`config.mk`:
```
export PLATFORM = ihp-sg13g2
export DESIGN_NAME = pwm_multi_channel
export DESIGN_NICKNAME = d
export VERILOG_FILES = /design/src/rtl/pwm_pkg.sv /design/src/rtl/pwm_multi_channel_compare.sv /design/src/rtl/pwm_multi_channel.sv
export SDC_FILE = /design/constraint.sdc
export NUM_CORES = 1
export LEC_CHECK = 0
export BUFFER_PORTS_ARGS = -buffer_cell sg13g2_buf_2
export CELL_PAD_IN_SITES_DETAIL_PLACEMENT = 0
export CELL_PAD_IN_SITES_GLOBAL_PLACEMENT = 1
export CORE_ASPECT_RATIO = 1.25
export CORE_MARGIN = 20
export CORE_UTILIZATION = 40
export DETAILED_ROUTE_END_ITERATION = 8
export PLACE_DENSITY_LB_ADDON = 0.1
export REMOVE_ABC_BUFFERS = 1
export SYNTH_ARGS = -nofsm -noshare
export SYNTH_HDL_FRONTEND = slang
export SYNTH_SLANG_ARGS = --single-unit
```
`constraint.sdc`:
```
create_clock -name clk -period 3.3 [get_ports clk]
set_clock_uncertainty 0.2 [all_clocks]
set_input_delay 0.495 -clock clk [delete_from_list [all_inputs] [get_ports clk]]
set_output_delay 0.495 -clock clk [all_outputs]
set_load 0.01 [all_outputs]
```
`src/rtl/pwm_pkg.sv`:
```
// Shared types and defaults for the multi-channel PWM block.
//   pwm_mode_e        : counting mode of the shared timebase
//   PWM_WIDTH_DEFAULT : default counter/TOP/duty width
//   PWM_NCH_DEFAULT   : default channel count
package pwm_pkg;

  typedef enum logic {
    PWM_EDGE   = 1'b0,
    PWM_CENTER = 1'b1
  } pwm_mode_e;

  localparam int unsigned PWM_WIDTH_DEFAULT = 8;
  localparam int unsigned PWM_NCH_DEFAULT   = 4;

endpackage

```
`src/rtl/pwm_multi_channel_compare.sv`:
```
// pwm_compare_ch: one PWM channel behind the shared timebase.
// Holds the duty shadow (written any time) and the active duty (loaded at
// the period boundary), compares against the counter and registers the
// polarity-adjusted output.
// Ports:
//   clk, rst_n : clock, asynchronous active-low reset
//   en         : timebase enable; output holds while low
//   load       : period boundary tick; shadow -> active
//   wr_en      : shadow write strobe for this channel
//   wr_duty    : shadow write data
//   cnt        : shared counter value
//   cmp_down   : counter is in the descending half (centre mode, incl. TOP)
//   pwm_o      : registered PWM output
module pwm_compare_ch
  import pwm_pkg::*;
#(
  parameter int unsigned WIDTH = PWM_WIDTH_DEFAULT,
  parameter logic        POL   = 1'b0
) (
  input  logic             clk,
  input  logic             rst_n,
  input  logic             en,
  input  logic             load,
  input  logic             wr_en,
  input  logic [WIDTH-1:0] wr_duty,
  input  logic [WIDTH-1:0] cnt,
  input  logic             cmp_down,
  output logic             pwm_o
);

  logic [WIDTH-1:0] duty_shadow;
  logic [WIDTH-1:0] duty_active;
  logic             raw;

  // On the descending half the match value itself is still active, so a
  // centre-aligned pulse is 2*duty ticks wide and symmetric about cnt==0;
  // duty>=TOP then covers the whole period.
  always_comb begin
    raw = (cnt < duty_active) | (cmp_down & (cnt == duty_active));
  end

  always_ff @(posedge clk or negedge rst_n) begin
    if (!rst_n) begin
      duty_shadow <= '0;
      duty_active <= '0;
      pwm_o       <= POL;
    end else begin
      if (wr_en) duty_shadow <= wr_duty;
      // Non-blocking read: a same-cycle write lands at the next boundary.
      if (load)  duty_active <= duty_shadow;
      if (en)    pwm_o       <= raw ^ POL;
    end
  end

endmodule

```
`src/rtl/pwm_multi_channel.sv`:
```
// pwm_multi_channel: N-channel PWM generator with a shared timebase.
// Programmable period (TOP), edge- or centre-aligned counting, per-channel
// duty and output polarity. TOP, mode and duty are double-buffered and
// switch only at period boundaries.
// Optional feature macro: PWM_PRESCALE_EN adds prescale_i and an 8-bit
// prescaler (tick every prescale_i+1 enabled cycles).
// Ports:
//   clk, rst_n : clock, asynchronous active-low reset
//   en         : timebase enable; low freezes counter and outputs
//   top_i      : period shadow, sampled at boundary
//   center_i   : 0 edge-aligned, 1 centre-aligned, sampled at boundary
//   cfg_we     : duty shadow write strobe
//   cfg_ch     : channel index for write (>= NCH ignored)
//   cfg_duty   : duty value for write
//   prescale_i : clock divider (PWM_PRESCALE_EN only)
//   pwm_o      : registered PWM outputs
//   cnt_o      : counter value
//   wrap_o     : pulse in the cycle the counter re-enters 0 at a boundary
module pwm_multi_channel
  import pwm_pkg::*;
#(
  parameter int unsigned     WIDTH    = PWM_WIDTH_DEFAULT,
  parameter int unsigned     NCH      = PWM_NCH_DEFAULT,
  parameter int unsigned     CHW      = 2,
  parameter logic [NCH-1:0]  POLARITY = '0
) (
  input  logic             clk,
  input  logic             rst_n,
  input  logic             en,
  input  logic [WIDTH-1:0] top_i,
  input  logic             center_i,
  input  logic             cfg_we,
  input  logic [CHW-1:0]   cfg_ch,
  input  logic [WIDTH-1:0] cfg_duty,
`ifdef PWM_PRESCALE_EN
  input  logic [7:0]       prescale_i,
`endif
  output logic [NCH-1:0]   pwm_o,
  output logic [WIDTH-1:0] cnt_o,
  output logic             wrap_o
);

  logic             tick;
  logic [WIDTH-1:0] cnt;
  logic [WIDTH-1:0] cnt_nxt;
  logic [WIDTH-1:0] top_act;
  logic             dir_down;
  logic             dir_nxt;
  pwm_mode_e        mode_act;
  logic             at_top;
  logic             boundary;
  logic             load;
  logic             cmp_down;

`ifdef PWM_PRESCALE_EN
  logic [7:0] presc_cnt;
  logic       presc_term;

  // >= rather than == so a live decrease of prescale_i cannot strand the
  // counter above the new terminal value.
  always_comb begin
    presc_term = (presc_cnt >= prescale_i);
  end

  always_ff @(posedge clk or negedge rst_n) begin
    if (!rst_n) begin
      presc_cnt <= '0;
    end else if (en) begin
      presc_cnt <= presc_term ? '0 : presc_cnt + 8'd1;
    end
  end

  always_comb begin
    tick = en & presc_term;
  end
`else
  always_comb begin
    tick = en;
  end
`endif

  always_comb begin
    at_top   = (cnt == top_act);
    boundary = 1'b0;
    if (top_act == '0) begin
      boundary = 1'b1;
    end else if (mode_act == PWM_EDGE) begin
      boundary = at_top;
    end else begin
      // TOP==1 never reaches cnt==1 while descending; its top is the boundary.
      boundary = (cnt == WIDTH'(1)) && (dir_down || (top_act == WIDTH'(1)));
    end
  end

  always_comb begin
    cnt_nxt = cnt;
    dir_nxt = dir_down;
    if (boundary) begin
      cnt_nxt = '0;
      dir_nxt = 1'b0;
    end else if (mode_act == PWM_EDGE) begin
      cnt_nxt = cnt + WIDTH'(1);
    end else if (dir_down || at_top) begin
      cnt_nxt = cnt - WIDTH'(1);
      dir_nxt = 1'b1;
    end else begin
      cnt_nxt = cnt + WIDTH'(1);
    end
  end

  always_comb begin
    load     = tick & boundary;
    cmp_down = (mode_act == PWM_CENTER) && (top_act != '0) && (dir_down || at_top);
  end

  always_ff @(posedge clk or negedge rst_n) begin
    if (!rst_n) begin
      cnt      <= '0;
      dir_down <= 1'b0;
      top_act  <= '0;
      mode_act <= PWM_EDGE;
      wrap_o   <= 1'b0;
    end else begin
      wrap_o <= load;
      if (tick) begin
        cnt      <= cnt_nxt;
        dir_down <= dir_nxt;
        if (boundary) begin
          top_act  <= top_i;
          mode_act <= pwm_mode_e'(center_i);
        end
      end
    end
  end

  always_comb begin
    cnt_o = cnt;
  end

  for (genvar i = 0; i < NCH; i++) begin : g_ch
    pwm_compare_ch #(
      .WIDTH (WIDTH),
      .POL   (POLARITY[i])
    ) u_ch (
      .clk      (clk),
      .rst_n    (rst_n),
      .en       (en),
      .load     (load),
      .wr_en    (cfg_we && (cfg_ch == CHW'(i))),
      .wr_duty  (cfg_duty),
      .cnt      (cnt),
      .cmp_down (cmp_down),
      .pwm_o    (pwm_o[i])
    );
  end

endmodule
```
==> results of run 1 <==
[final cells by class]
cell class              instances  area [um^2]
repair buffers                 74        600.6
multi-input cells             305         3718
clock buffers                  17        749.3
clock inverters                 9        48.99
inverters                      20        110.7
fillers                      1217        11240
flip-flops and latches         87         4262
[Yosys cell counts, types with 12 or more instances]
| master | count |
|---|---|
| sg13g2_nand3_1 | 18 |
| sg13g2_dfrbpq_1 | 87 |
| sg13g2_inv_1 | 19 |
| sg13g2_nor3_1 | 20 |
| sg13g2_nor2b_1 | 12 |
| sg13g2_nand2_1 | 15 |
| sg13g2_mux2_1 | 74 |
| sg13g2_o21ai_1 | 30 |
| sg13g2_xor2_1 | 22 |
| sg13g2_buf_1 | 22 |
| sg13g2_a21oi_1 | 15 |
| sg13g2_nand2b_1 | 20 |
[cells by family (layout without fill, tap and decap cells)]
logic type	after synthesis	in the layout	share of synthesized area, %
and+or+nand+nor	140	140	15.49
DFF	87	87	49.70
muxes	74	74	15.66
AOI/OAI and AO/OA	59	59	6.790
buffers and inverters	55	120	6.940
xor gates and xnor gates	32	32	5.417
[cells in the final DEF, fill, tap and decap left out, types with 2 or more instances in the layout]
cell             Yosys  layout
sg13g2_dfrbpq_1     87      87
sg13g2_mux2_1       74      74
sg13g2_buf_1        22      39
sg13g2_buf_2         5      35
sg13g2_o21ai_1      30      30
sg13g2_inv_1        19      28
sg13g2_xor2_1       22      22
sg13g2_nor3_1       20      20
sg13g2_nand2b_1     20      20
sg13g2_nand3_1      18      18
sg13g2_buf_16        5      16
sg13g2_nand2_1      15      15
sg13g2_a21oi_1      15      15
sg13g2_nor2b_1      12      12
sg13g2_nand4_1      11      11
sg13g2_xnor2_1      10      10
sg13g2_nor2_1       10      10
sg13g2_nor4_1        9       9
sg13g2_and2_1        8       8
sg13g2_a21o_1        6       6
sg13g2_or4_1         5       5
sg13g2_a22oi_1       5       5
sg13g2_or3_1         4       4
sg13g2_nand3b_1      3       3
sg13g2_a221oi_1      3       3
sg13g2_or2_1         2       2
sg13g2_and4_1        2       2
[where the power goes]
group          switching [uW]  internal, uW
Clock                     328           733
Sequential                230          1950
Combinational             616           582
[flip-flops by register name, indices dropped and copies added (netlist names)]
name and cells:
mode_act 1, wrap_o 1, cnt_o 8, dir_down 1
g_ch.u_ch.pwm_o 4, g_ch.u_ch.duty_active 32, g_ch.u_ch.duty_shadow 32, top_act 8
[worst paths after layout]
check	startpoint	endpoint	slack, ps	depth (start not counted)
max in group asynchronous	rst_n	g_ch[3].u_ch.duty_active[1]	1970	4
min in group asynchronous	rst_n	g_ch[1].u_ch.duty_shadow[7]	250	1
max reg2reg	cnt_o[3]	mode_act	1070	7
min reg2reg	g_ch[1].u_ch.pwm_o	g_ch[1].u_ch.pwm_o	100	2
max	cnt_o[3]	mode_act	1070	7
min	g_ch[1].u_ch.pwm_o	g_ch[1].u_ch.pwm_o	100	2
[routing by layer]
metal	up-vias	track usage [%]
Metal3	72	9.457
Metal1	1761	-
Metal2	1535	17.62
Metal4	0	0.05160
Metal5	-	0
[worst reg2reg max path, delay by kind of cell, from the launching register on]
kind                      cells  stage delay [ps]
AOI/OAI and AO/OA             1              310
xor gates and xnor gates      1              150
buffers and inverters         2              440
DFF                           1              210
muxes                         1              170
and+or+nand+nor               2              620
[per-stage QoR]
stage	instance area [um^2]	cells	hold WS, ps
floorplan	8090	412	98.73
global placement	8691	486	93.50
detailed placement	8691	486	95.55
CTS	9489	512	104.3
global route	9489	512	118.2
finish	9489	512	100.3
==> tab_implementation.tex, run 1 <==
\begin{tabular}{lr}
\hline
Metric & Value \\
\hline
\multicolumn{2}{l}{\textbf{Outcome}} \\
\quad Status & complete, but fails checks \\
\quad Failing checks & max-fanout violations \\
\multicolumn{2}{l}{\textbf{STA}} \\
\quad Number of pins exceeding their max-slew limit in the final report & 0 \\
\quad Worst-Margin Slew & 867.4 ps \\
\quad Post-route minimum period & 2229 ps \\
\quad Max-Slew Margin vs Limit & 65.41\% \\
\quad Post-route clock period utilization & 67.55\% \\
\quad Maximum clock rate & 448.6 MHz \\
\quad Setup repair after global routing missed its margin & false \\
\quad Fin Setup TNS & 0 ps \\
\quad Number of hold-slack violations in the final timing report & 0 \\
\quad Setup ws final & 1071 ps \\
\quad Number of max-fanout violations in the final report & 1 \\
\quad Number of failing setup endpoints in the final timing report & 0 \\
\multicolumn{2}{l}{\textbf{Logic synthesis}} \\
\quad Share of synthesized area occupied by flip-flops and latches & 49.70\% \\
\quad Total of flip-flops plus latches after synthesis & 87 \\
\quad Syn Area/Cell & 19.18 um\^{}2 \\
\quad Fraction of post-synthesis cell area in the top cell type by area & 49.70\% \\
\quad Count of unique library cells instantiated by Yosys & 31 \\
\quad Number of cells produced by synthesis & 447 \\
\quad Yosys warning count & 1 \\
\quad Primary FF master, synth & sg13g2\_dfrbpq\_1 \\
\quad Netlist area before placement & 8575 um\^{}2 \\
\quad Most area-consuming cells after synthesis & sg13g2\_dfrbpq\_1 50\%, sg13g2\_mux2\_1 16\%, sg13g2\_xor2\_1 3.7\% \\
\quad Synth area leader & sg13g2\_dfrbpq\_1 \\
\multicolumn{2}{l}{\textbf{Route}} \\
\quad Post-detailed-routing wire length & 16.30 mm \\
\quad Detailed-router iteration count before antenna repair & 4 \\
\quad Total Metal3 wirelength after detailed routing & 6.778 mm \\
\quad Average routed wire per standard cell & 31.84 um \\
\quad Routed wire length on Metal4 & 447 um \\
\quad Top metal layer carrying routed signals & Metal4 \\
\quad Initial DRC count & 174 \\
\quad Drt via density & 6.578 \\
\quad ANT nets after route & 0 \\
\quad Vias after detailed routing & 3,368 \\
\quad WL Metal2 & 9.079 mm \\
\quad Residual DRC & 0 \\
\multicolumn{2}{l}{\textbf{Setup path}} \\
\quad Category of the most critical setup path & reg2reg \\
\quad CP bufs+invs & 2 \\
\quad Peak per-stage delay on the critical path & 360 ps \\
\quad Most common cell type on the critical path & sg13g2\_buf\_1 \\
\quad Nature of the critical path endpoint & flip-flop \\
\quad Slowest-stage cell, CP & sg13g2\_nand4\_1 \\
\quad Type of origin of the critical path & flip-flop \\
\quad CP Data Required Time & 3280 ps \\
\quad Top fanout value on the critical path & 8 \\
\quad Largest delay share family, worst path & simple AND/OR/NAND/NOR gates \\
\quad Data arrival, critical path & 2210 ps \\
\quad Worst-path cell chain & buf\_1 -> xnor2\_1 -> nand4\_1 -> nor3\_1 -> o21ai\_1 -> buf\_1 -> mux2\_1 \\
\multicolumn{2}{l}{\textbf{Floorplan}} \\
\quad Die Width & 171.0 um \\
\quad Core region area & 20,730 um\^{}2 \\
\quad Number of well taps & 0 \\
\quad Total die area & 34,820 um\^{}2 \\
\quad Initial cell density of the core & 41.37\% \\
\quad Row count & 42 \\
\quad I/O pins & 36 \\
\quad Die height & 203.7 um \\
\multicolumn{2}{l}{\textbf{GRT}} \\
\quad Via count of the first global-routing pass & 3,405 \\
\quad Wire length of the first global-routing pass & 24.80 mm \\
\quad GR Util All Layers & 6.565\% \\
\quad Sum of overflow across all layers after global routing & 0 \\
\quad Initial antenna violation count & 0 \\
\quad Pin count of the biggest net entering global routing & 17 \\
\multicolumn{2}{l}{\textbf{Clocking}} \\
\quad TritonCTS buffer count & 17 \\
\quad Skew-Pair Late Insertion Delay & 300 ps \\
\quad Clock root buffer & sg13g2\_buf\_8 \\
\quad Total of hold buffers inserted after clock tree synthesis & 0 \\
\quad Maximum level of the CTS H-tree & 4 \\
\quad Clock slew seen by the registers of the worst setup and hold paths & 30 ps \\
\quad Quantity of gates resized following cts & 0 \\
\quad Clock tree from TritonCTS & done \\
\quad Clock tree sinks & 87 \\
\quad Number of post-CTS setup repair buffers & 0 \\
\quad Maximum clock insertion buffer count & 2 \\
\multicolumn{2}{l}{\textbf{Placement}} \\
\quad Number of buffers inserted by port buffering & 35 \\
\quad Worst slack, placed & 1113 ps \\
\quad Post-detailed-placement half-perimeter wirelength & 12.96 mm \\
\quad Placer's final routability congestion estimate & 0.4848 \\
\multicolumn{2}{l}{\textbf{Layout}} \\
\quad Growth of design area from synthesis to finish & 10.66\% \\
\quad Finished Core Util & 45.78\% \\
\quad Inserted Diodes & 0 \\
\quad Fin nets & 528 \\
\quad Fraction of layout instances using a drive strength above 1 & 10.35\% \\
\multicolumn{2}{l}{\textbf{Power}} \\
\quad Static leakage & 0.7623 uW \\
\quad Total power & 4439 uW \\
\quad Power per Cell Area & 467.8 nW/um\^{}2 \\
\quad Peak supply drop & 4490 uV \\
\multicolumn{2}{l}{\textbf{Worst hold path}} \\
\quad Worst hold-check path type & reg2reg \\
\multicolumn{2}{l}{\textbf{Run}} \\
\quad Max-capacitance violation count & 0 \\
\hline
\end{tabular}
Note: power is estimated with default switching activity, not from simulation.
==> run 2: changes to the inputs <==
==> constraint.sdc (replaced) <==
create_clock -name clk -period 1.9 [get_ports clk]
set_clock_uncertainty 0.2 [all_clocks]
set_input_delay 0.285 -clock clk [delete_from_list [all_inputs] [get_ports clk]]
set_output_delay 0.285 -clock clk [all_outputs]
set_load 0.01 [all_outputs]
==> run 2 against run 1 <==
Net effect: utilization is 2.3 points higher; the flow still finishes with violations (max-fanout violations); maximum frequency is 29% higher; flip-flop and latch count stayed put; hold slack worse by 83 ps; final cell count is 7.6% higher; non-clock buffer count is 39 higher; clock power is 75% higher; critical endpoint is now top_act[6]; critical path type unchanged.
==> tab_implementation.tex, run 2 (synthesis gave the netlist of run 1 again) <==
\begin{tabular}{lr}
\hline
Metric & Value \\
\hline
\multicolumn{2}{l}{\textbf{Outcome}} \\
\quad Status & complete, but fails checks \\
\quad Failing checks & max-fanout violations \\
\multicolumn{2}{l}{\textbf{Floorplan}} \\
\quad I/O pins & 36 \\
\quad Core region area & 20,730 um\^{}2 \\
\quad Row count & 42 \\
\quad Die Width & 171.0 um \\
\quad Die height & 203.7 um \\
\quad Total die area & 34,820 um\^{}2 \\
\quad Number of well taps & 0 \\
\quad Initial cell density of the core & 41.37\% \\
\multicolumn{2}{l}{\textbf{GRT}} \\
\quad Initial antenna violation count & 0 \\
\quad GR Util All Layers & 6.622\% \\
\quad Metal3 routing resource usage after global routing & 9.954\% \\
\quad Metal2 GRT Util & 17.09\% \\
\quad Via count of the first global-routing pass & 3,581 \\
\quad Layer carrying the most global-route usage & Metal2 \\
\quad Metal4 track demand over resource & 0.2064\% \\
\quad Wire length of the first global-routing pass & 25.30 mm \\
\quad Sum of overflow across all layers after global routing & 0 \\
\quad Pin count of the biggest net entering global routing & 17 \\
\multicolumn{2}{l}{\textbf{Layout}} \\
\quad Fin nets & 567 \\
\quad Most common cell after layout, fill and taps aside & sg13g2\_dfrbpq\_1 \\
\quad Inserted Diodes & 0 \\
\quad Commonest cells after routing, fill and taps aside & 87 x sg13g2\_dfrbpq\_1, 74 x sg13g2\_mux2\_1, 48 x sg13g2\_buf\_1 \\
\quad Finished Core Util & 48.12\% \\
\quad Fraction of layout instances using a drive strength above 1 & 12.34\% \\
\quad Largest registers ranked by flip-flop count & g\_ch.u\_ch.duty\_active (32), g\_ch.u\_ch.duty\_shadow (32) \\
\quad Growth of design area from synthesis to finish & 16.31\% \\
\quad Final design instance area without fill & 9974 um\^{}2 \\
\multicolumn{2}{l}{\textbf{Placement}} \\
\quad Number of buffers inserted by port buffering & 35 \\
\quad DP Area & 8891 um\^{}2 \\
\quad Placer's final routability congestion estimate & 0.4840 \\
\quad Post-detailed-placement half-perimeter wirelength & 13.03 mm \\
\multicolumn{2}{l}{\textbf{Power}} \\
\quad Peak supply drop & 16,850 uV \\
\quad Total power & 7803 uW \\
\quad Power per Cell Area & 782.4 nW/um\^{}2 \\
\quad Static leakage & 0.7393 uW \\
\multicolumn{2}{l}{\textbf{Setup path}} \\
\quad Top fanout value on the critical path & 7 \\
\quad Nature of the critical path endpoint & flip-flop \\
\quad Type of origin of the critical path & flip-flop \\
\quad Data arrival, critical path & 1690 ps \\
\quad CP Data Required Time & 1870 ps \\
\quad Category of the most critical setup path & reg2reg \\
\multicolumn{2}{l}{\textbf{Clocking}} \\
\quad Skew-Pair Late Insertion Delay & 300 ps \\
\quad Clock tree from TritonCTS & done \\
\quad Maximum level of the CTS H-tree & 4 \\
\quad TritonCTS buffer count & 17 \\
\quad Clock root buffer & sg13g2\_buf\_8 \\
\quad Clock tree sinks & 87 \\
\quad Clock slew seen by the registers of the worst setup and hold paths & 30 ps \\
\quad Maximum clock insertion buffer count & 2 \\
\multicolumn{2}{l}{\textbf{STA}} \\
\quad Post-route clock period utilization & 90.61\% \\
\quad Worst-Margin Slew & 281.4 ps \\
\quad Number of max-fanout violations in the final report & 1 \\
\quad Number of hold-slack violations in the final timing report & 0 \\
\quad Number of pins exceeding their max-slew limit in the final report & 0 \\
\quad Number of failing setup endpoints in the final timing report & 0 \\
\quad Maximum clock rate & 580.8 MHz \\
\quad Max-Slew Margin vs Limit & 88.78\% \\
\quad Setup repair after global routing missed its margin & false \\
\quad Post-route minimum period & 1722 ps \\
\multicolumn{2}{l}{\textbf{Route}} \\
\quad WL Metal2 & 9.055 mm \\
\quad Residual DRC & 0 \\
\quad Routed wire length on Metal4 & 528 um \\
\quad Post-detailed-routing wire length & 16.27 mm \\
\quad Detailed-router iteration count before antenna repair & 4 \\
\quad ANT nets after route & 0 \\
\quad Initial DRC count & 184 \\
\quad Total Metal3 wirelength after detailed routing & 6.683 mm \\
\quad Drt via density & 6.260 \\
\quad Vias after detailed routing & 3,449 \\
\quad Average routed wire per standard cell & 29.52 um \\
\multicolumn{2}{l}{\textbf{Run}} \\
\quad Max-capacitance violation count & 0 \\
\multicolumn{2}{l}{\textbf{Worst hold path}} \\
\quad Worst hold-check path type & in2reg \\
\hline
\end{tabular}
## run 2: changes by cell type in the layout (fill, tap and decap cells not counted), sizes merged
cell	delta
buf	+23
dlygate4sd3	+16
## run 2: cell type report
type / count / area (um^2)
multi-input combinational: 305 / 3729
fill: 1193 / 10750
clock buffer: 17 / 749.3
inverter: 20 / 110.7
sequential: 87 / 4262
timing repair buffer: 113 / 1074
clock inverter: 9 / 48.99
## run 2: where the power goes
group	switching (uW)	internal, uW	total, uW
registers	399	3390	3780
logic	1070	1090	2160
clock network	583	1270	1860
## run 2: path summary, 6_finish.rpt
kind / start / to / slack (ps) / depth (start not counted)
max in group asynchronous: rst_n / top_act[5] / 970 / 3
setup / recovery: cnt_o[1] / top_act[6] / 180 / 6
hold reg to reg: g_ch[1].u_ch.pwm_o / g_ch[1].u_ch.pwm_o / 100 / 2
setup reg to reg: cnt_o[1] / top_act[6] / 180 / 6
hold / removal: cfg_duty[2] / g_ch[2].u_ch.duty_shadow[2] / 20 / 2
min in group asynchronous: rst_n / g_ch[2].u_ch.duty_active[7] / 50 / 1
## run 2: metal layers
layer   vias to the layer above  part of all wire [%]
Metal1                     1839                     -
Metal2                     1535                    56
Metal3                       75                    41
Metal4                        0                   3.2
Metal5                        -                     0
## run 2: through the flow
stage,hold WS [ps],setup WS (ps),instances,setup TNS [ps]
final,17.06,178.3,551,0
after global routing,15.44,21.04,551,0
after global placement,94.61,-54.75,508,-54.75
after CTS,14.44,81.76,550,0
after floorplan,98.73,-1175,412,-54680
after detailed placement,98.52,-44.83,508,-44.83
## run 2: what timing repair did
| item | CTS | global route |
|---|---|---|
| cloned | 0 | 0 |
| setup endpoints to repair | 1 | 3 |
| endpoints found under the hold margin | 31 | 0 |
| hold buffers | 16 | 0 |
| pin swaps | 0 | 1 |
| setup buffers | 0 | 1 |
| resized for setup | 1 | 3 |
## run 2: critical path, stage by stage (launching register included)
cell,delay [ps]
sg13g2_dfrbpq_1,250
sg13g2_or4_1,270
sg13g2_or4_1,200
sg13g2_a22oi_1,130
sg13g2_o21ai_1,150
sg13g2_buf_1,220
sg13g2_mux2_1,180
==> run 3: changes to the inputs <==
--- a/config.mk
+++ b/config.mk
@@ -5,6 +5,7 @@
 export SDC_FILE = /design/constraint.sdc
 export NUM_CORES = 1
 export LEC_CHECK = 0
+export ABC_AREA = 1
 export BUFFER_PORTS_ARGS = -buffer_cell sg13g2_buf_2
 export CELL_PAD_IN_SITES_DETAIL_PLACEMENT = 0
 export CELL_PAD_IN_SITES_GLOBAL_PLACEMENT = 1
==> run 3 against run 2 <==
Net effect: the run still ends with max-fanout violations unresolved; design area decreased by 4.0%; sequential power decreased by 28%; first-iteration DRC count decreased by 39%; maximum frequency increased by 0.31%; flip-flop and latch count unchanged; global-route usage decreased by 0.26 points; non-clock buffer count decreased by 11; routed wire length decreased by 6.0%; final cell count increased by 17%; critical path type unchanged; largest cell class unchanged.
==> tab_implementation.tex, run 3 <==
\begin{tabular}{lr}
\hline
Metric & Value \\
\hline
\multicolumn{2}{l}{\textbf{Outcome}} \\
\quad Status & complete, but fails checks \\
\quad Failing checks & max-fanout violations \\
\multicolumn{2}{l}{\textbf{Route}} \\
\quad ANT nets after route & 0 \\
\quad Drt via density & 5.744 \\
\quad Total Metal3 wirelength after detailed routing & 6.304 mm \\
\quad Routed wire length on Metal4 & 333 um \\
\quad Detailed-router iteration count before antenna repair & 4 \\
\quad Post-detailed-routing wire length & 15.29 mm \\
\quad WL Metal2 & 8.648 mm \\
\quad Vias after detailed routing & 3,705 \\
\quad Residual DRC & 0 \\
\quad Initial DRC count & 113 \\
\quad Average routed wire per standard cell & 23.70 um \\
\multicolumn{2}{l}{\textbf{Power}} \\
\quad Static leakage & 0.7350 uW \\
\quad Flop pwr share & 51.8\% \\
\quad Power per Cell Area & 545.7 nW/um\^{}2 \\
\quad Internal power & 4144 uW \\
\quad Part of the power in the clock network & 35.6\% \\
\quad Peak supply drop & 27,070 uV \\
\quad Share of power burned in combinational logic & 12.6\% \\
\quad Total power & 5224 uW \\
\quad Switching fraction of total power & 20.65\% \\
\quad Switching component of the power & 1079 uW \\
\multicolumn{2}{l}{\textbf{Clocking}} \\
\quad Clock root buffer & sg13g2\_buf\_8 \\
\quad Clock slew seen by the registers of the worst setup and hold paths & 30 ps \\
\quad Maximum clock insertion buffer count & 2 \\
\quad Clock tree from TritonCTS & done \\
\quad Clock tree sinks & 87 \\
\quad TritonCTS buffer count & 17 \\
\quad Maximum level of the CTS H-tree & 4 \\
\quad Skew-Pair Late Insertion Delay & 300 ps \\
\multicolumn{2}{l}{\textbf{Logic synthesis}} \\
\quad Count of unique library cells instantiated by Yosys & 28 \\
\quad Primary FF master, synth & sg13g2\_dfrbpq\_1 \\
\quad Syn Area/Cell & 15.44 um\^{}2 \\
\quad Yosys warning count & 1 \\
\quad Share of synthesized area occupied by flip-flops and latches & 50.48\% \\
\quad Fraction of post-synthesis cell area in the top cell type by area & 50.48\% \\
\quad Synth area leader & sg13g2\_dfrbpq\_1 \\
\quad Total of flip-flops plus latches after synthesis & 87 \\
\quad Netlist area before placement & 8444 um\^{}2 \\
\quad Cell with the most instances after synthesis & sg13g2\_nand2\_1 \\
\quad Number of cells produced by synthesis & 547 \\
\quad Most frequent cells after synthesis & 105 x sg13g2\_nand2\_1, 87 x sg13g2\_dfrbpq\_1, 70 x sg13g2\_o21ai\_1 \\
\quad Most area-consuming cells after synthesis & sg13g2\_dfrbpq\_1 50\%, sg13g2\_nand2\_1 9.0\%, sg13g2\_o21ai\_1 7.5\% \\
\multicolumn{2}{l}{\textbf{Floorplan}} \\
\quad I/O pins & 36 \\
\quad Number of well taps & 0 \\
\quad Row count & 42 \\
\quad Total die area & 34,410 um\^{}2 \\
\quad Initial cell density of the core & 41.04\% \\
\quad Core region area & 20,580 um\^{}2 \\
\quad Die Width & 170.0 um \\
\quad Die height & 202.4 um \\
\multicolumn{2}{l}{\textbf{Setup path}} \\
\quad Nature of the critical path endpoint & flip-flop \\
\quad Top fanout value on the critical path & 8 \\
\quad Category of the most critical setup path & reg2reg \\
\quad Data arrival, critical path & 1700 ps \\
\quad Type of origin of the critical path & flip-flop \\
\quad CP Launch Point & cnt\_o[7] \\
\quad Reg2reg start & cnt\_o[7] \\
\quad CP Data Required Time & 1880 ps \\
\multicolumn{2}{l}{\textbf{Run}} \\
\quad Max-capacitance violation count & 0 \\
\multicolumn{2}{l}{\textbf{GRT}} \\
\quad Via count of the first global-routing pass & 3,833 \\
\quad Sum of overflow across all layers after global routing & 0 \\
\quad Initial antenna violation count & 0 \\
\quad Wire length of the first global-routing pass & 24.52 mm \\
\quad Pin count of the biggest net entering global routing & 17 \\
\quad GR Util All Layers & 6.362\% \\
\multicolumn{2}{l}{\textbf{Worst hold path}} \\
\quad Origin of the worst min-delay path & cfg\_duty[7] \\
\quad Worst hold-check path type & in2reg \\
\multicolumn{2}{l}{\textbf{Layout}} \\
\quad Post-route non-filler standard cell count & 645 \\
\quad Inserted Diodes & 0 \\
\quad Finished Core Util & 46.53\% \\
\quad Fin nets & 661 \\
\quad Most common cell after layout, fill and taps aside & sg13g2\_nand2\_1 \\
\quad Commonest cells after routing, fill and taps aside & 105 x sg13g2\_nand2\_1, 86 x sg13g2\_dfrbpq\_1, 75 x sg13g2\_inv\_1 \\
\quad Fraction of layout instances using a drive strength above 1 & 12.71\% \\
\quad Largest registers ranked by flip-flop count & g\_ch.u\_ch.duty\_active (32), g\_ch.u\_ch.duty\_shadow (32) \\
\quad Growth of design area from synthesis to finish & 13.36\% \\
\multicolumn{2}{l}{\textbf{Placement}} \\
\quad Post-detailed-placement half-perimeter wirelength & 12.10 mm \\
\quad Placed Cells incl. Taps & 609 \\
\quad Number of buffers inserted by port buffering & 35 \\
\quad Placer's final routability congestion estimate & 0.4901 \\
\multicolumn{2}{l}{\textbf{STA}} \\
\quad Number of max-fanout violations in the final report & 1 \\
\quad Number of pins exceeding their max-slew limit in the final report & 0 \\
\quad Post-route clock period utilization & 90.33\% \\
\quad Post-route minimum period & 1716 ps \\
\quad Setup repair after global routing missed its margin & false \\
\quad Max-Slew Margin vs Limit & 85.40\% \\
\quad Number of hold-slack violations in the final timing report & 0 \\
\quad Maximum clock rate & 582.6 MHz \\
\quad Worst-Margin Slew & 366.0 ps \\
\quad Number of failing setup endpoints in the final timing report & 0 \\
\hline
\end{tabular}
## run 3: stage by stage
step | setup slack (ps) | hold WS [ps] | instance area [um^2] | TNS, ps
after floorplan | -155.0 | 67.88 | 7856 | -6052
after global placement | 155.2 | 78.43 | 8609 | 0
after detailed placement | 138.0 | 82.53 | 8609 | 0
after CTS | 124.5 | 1.788 | 9571 | 0
after global routing | 11.33 | 14.69 | 9573 | 0
final | 183.6 | 16.12 | 9573 | 0
## run 3: layer usage
layer / share of wire, % / track usage [%] / vias up
Metal5: 0 / 0 / -
Metal3: 41 / 9.224 / 31
Metal4: 2.2 / 0 / 0
Metal2: 57 / 17.08 / 1657
Metal1: - / - / 2017
## run 3: repair_timing
item | in CTS | in global routing
resized for setup | 0 | 1
setup buffers | 0 | 0
hold buffers | 10 | 0
hold endpoints to repair | 12 | 0
endpoints found under the setup margin | 0 | 4
## run 3: path summary, 6_finish.rpt
| check | depth (start not counted) | slack [ps] | to |
|---|---|---|---|
| worst max-delay path | 12 | 180 | g_ch[0].u_ch.duty_active[0] |
| worst min-delay path | 3 | 20 | g_ch[3].u_ch.duty_shadow[7] |
| worst max register to register | 12 | 180 | g_ch[0].u_ch.duty_active[0] |
| worst min register to register | 2 | 90 | g_ch[1].u_ch.duty_shadow[7] |
| max in group asynchronous | 3 | 980 | g_ch[3].u_ch.pwm_o |
| min in group asynchronous | 1 | 30 | g_ch[1].u_ch.duty_shadow[3] |
## run 3: layout make-up
class	instances	area, um^2
multi-input cells	357	3155
fillers	1270	11000
repair buffers	102	916.3
clock buffers	17	749.3
clock inverters	9	48.99
inverters	73	439.1
flip-flops and latches	87	4264
## run 3: kinds of logic (layout without fill, tap and decap cells)
group	Yosys count	in the layout	synth area share, %
simple gates	218	218	20.52
buf+inv	103	201	12.16
xor+xnor	15	15	2.579
flops	87	87	50.48
compound gates	124	124	14.26
## run 3: power by group through the flow
stage | registers (uW) | logic [uW] | clock network (uW)
detailed placement | 2730 | 653 | 0
finish | 2710 | 660 | 1860
CTS | 2710 | 668 | 1900
global route | 2730 | 752 | 1960
floorplan | 2730 | 383 | 0
global placement | 2730 | 648 | 0
## run 3: worst max-delay path, cell delays in order (launching register included)
cell and delay, ps:
sg13g2_dfrbpq_1 300, sg13g2_xnor2_1 140, sg13g2_nand2_1 80, sg13g2_nor2_1 110, sg13g2_nand2_2 90, sg13g2_nor2_2 60
sg13g2_nor2_2 70, sg13g2_inv_2 30, sg13g2_nand2_2 90, sg13g2_buf_1 140, sg13g2_buf_2 130, sg13g2_nor2_1 100
sg13g2_a21oi_2 40
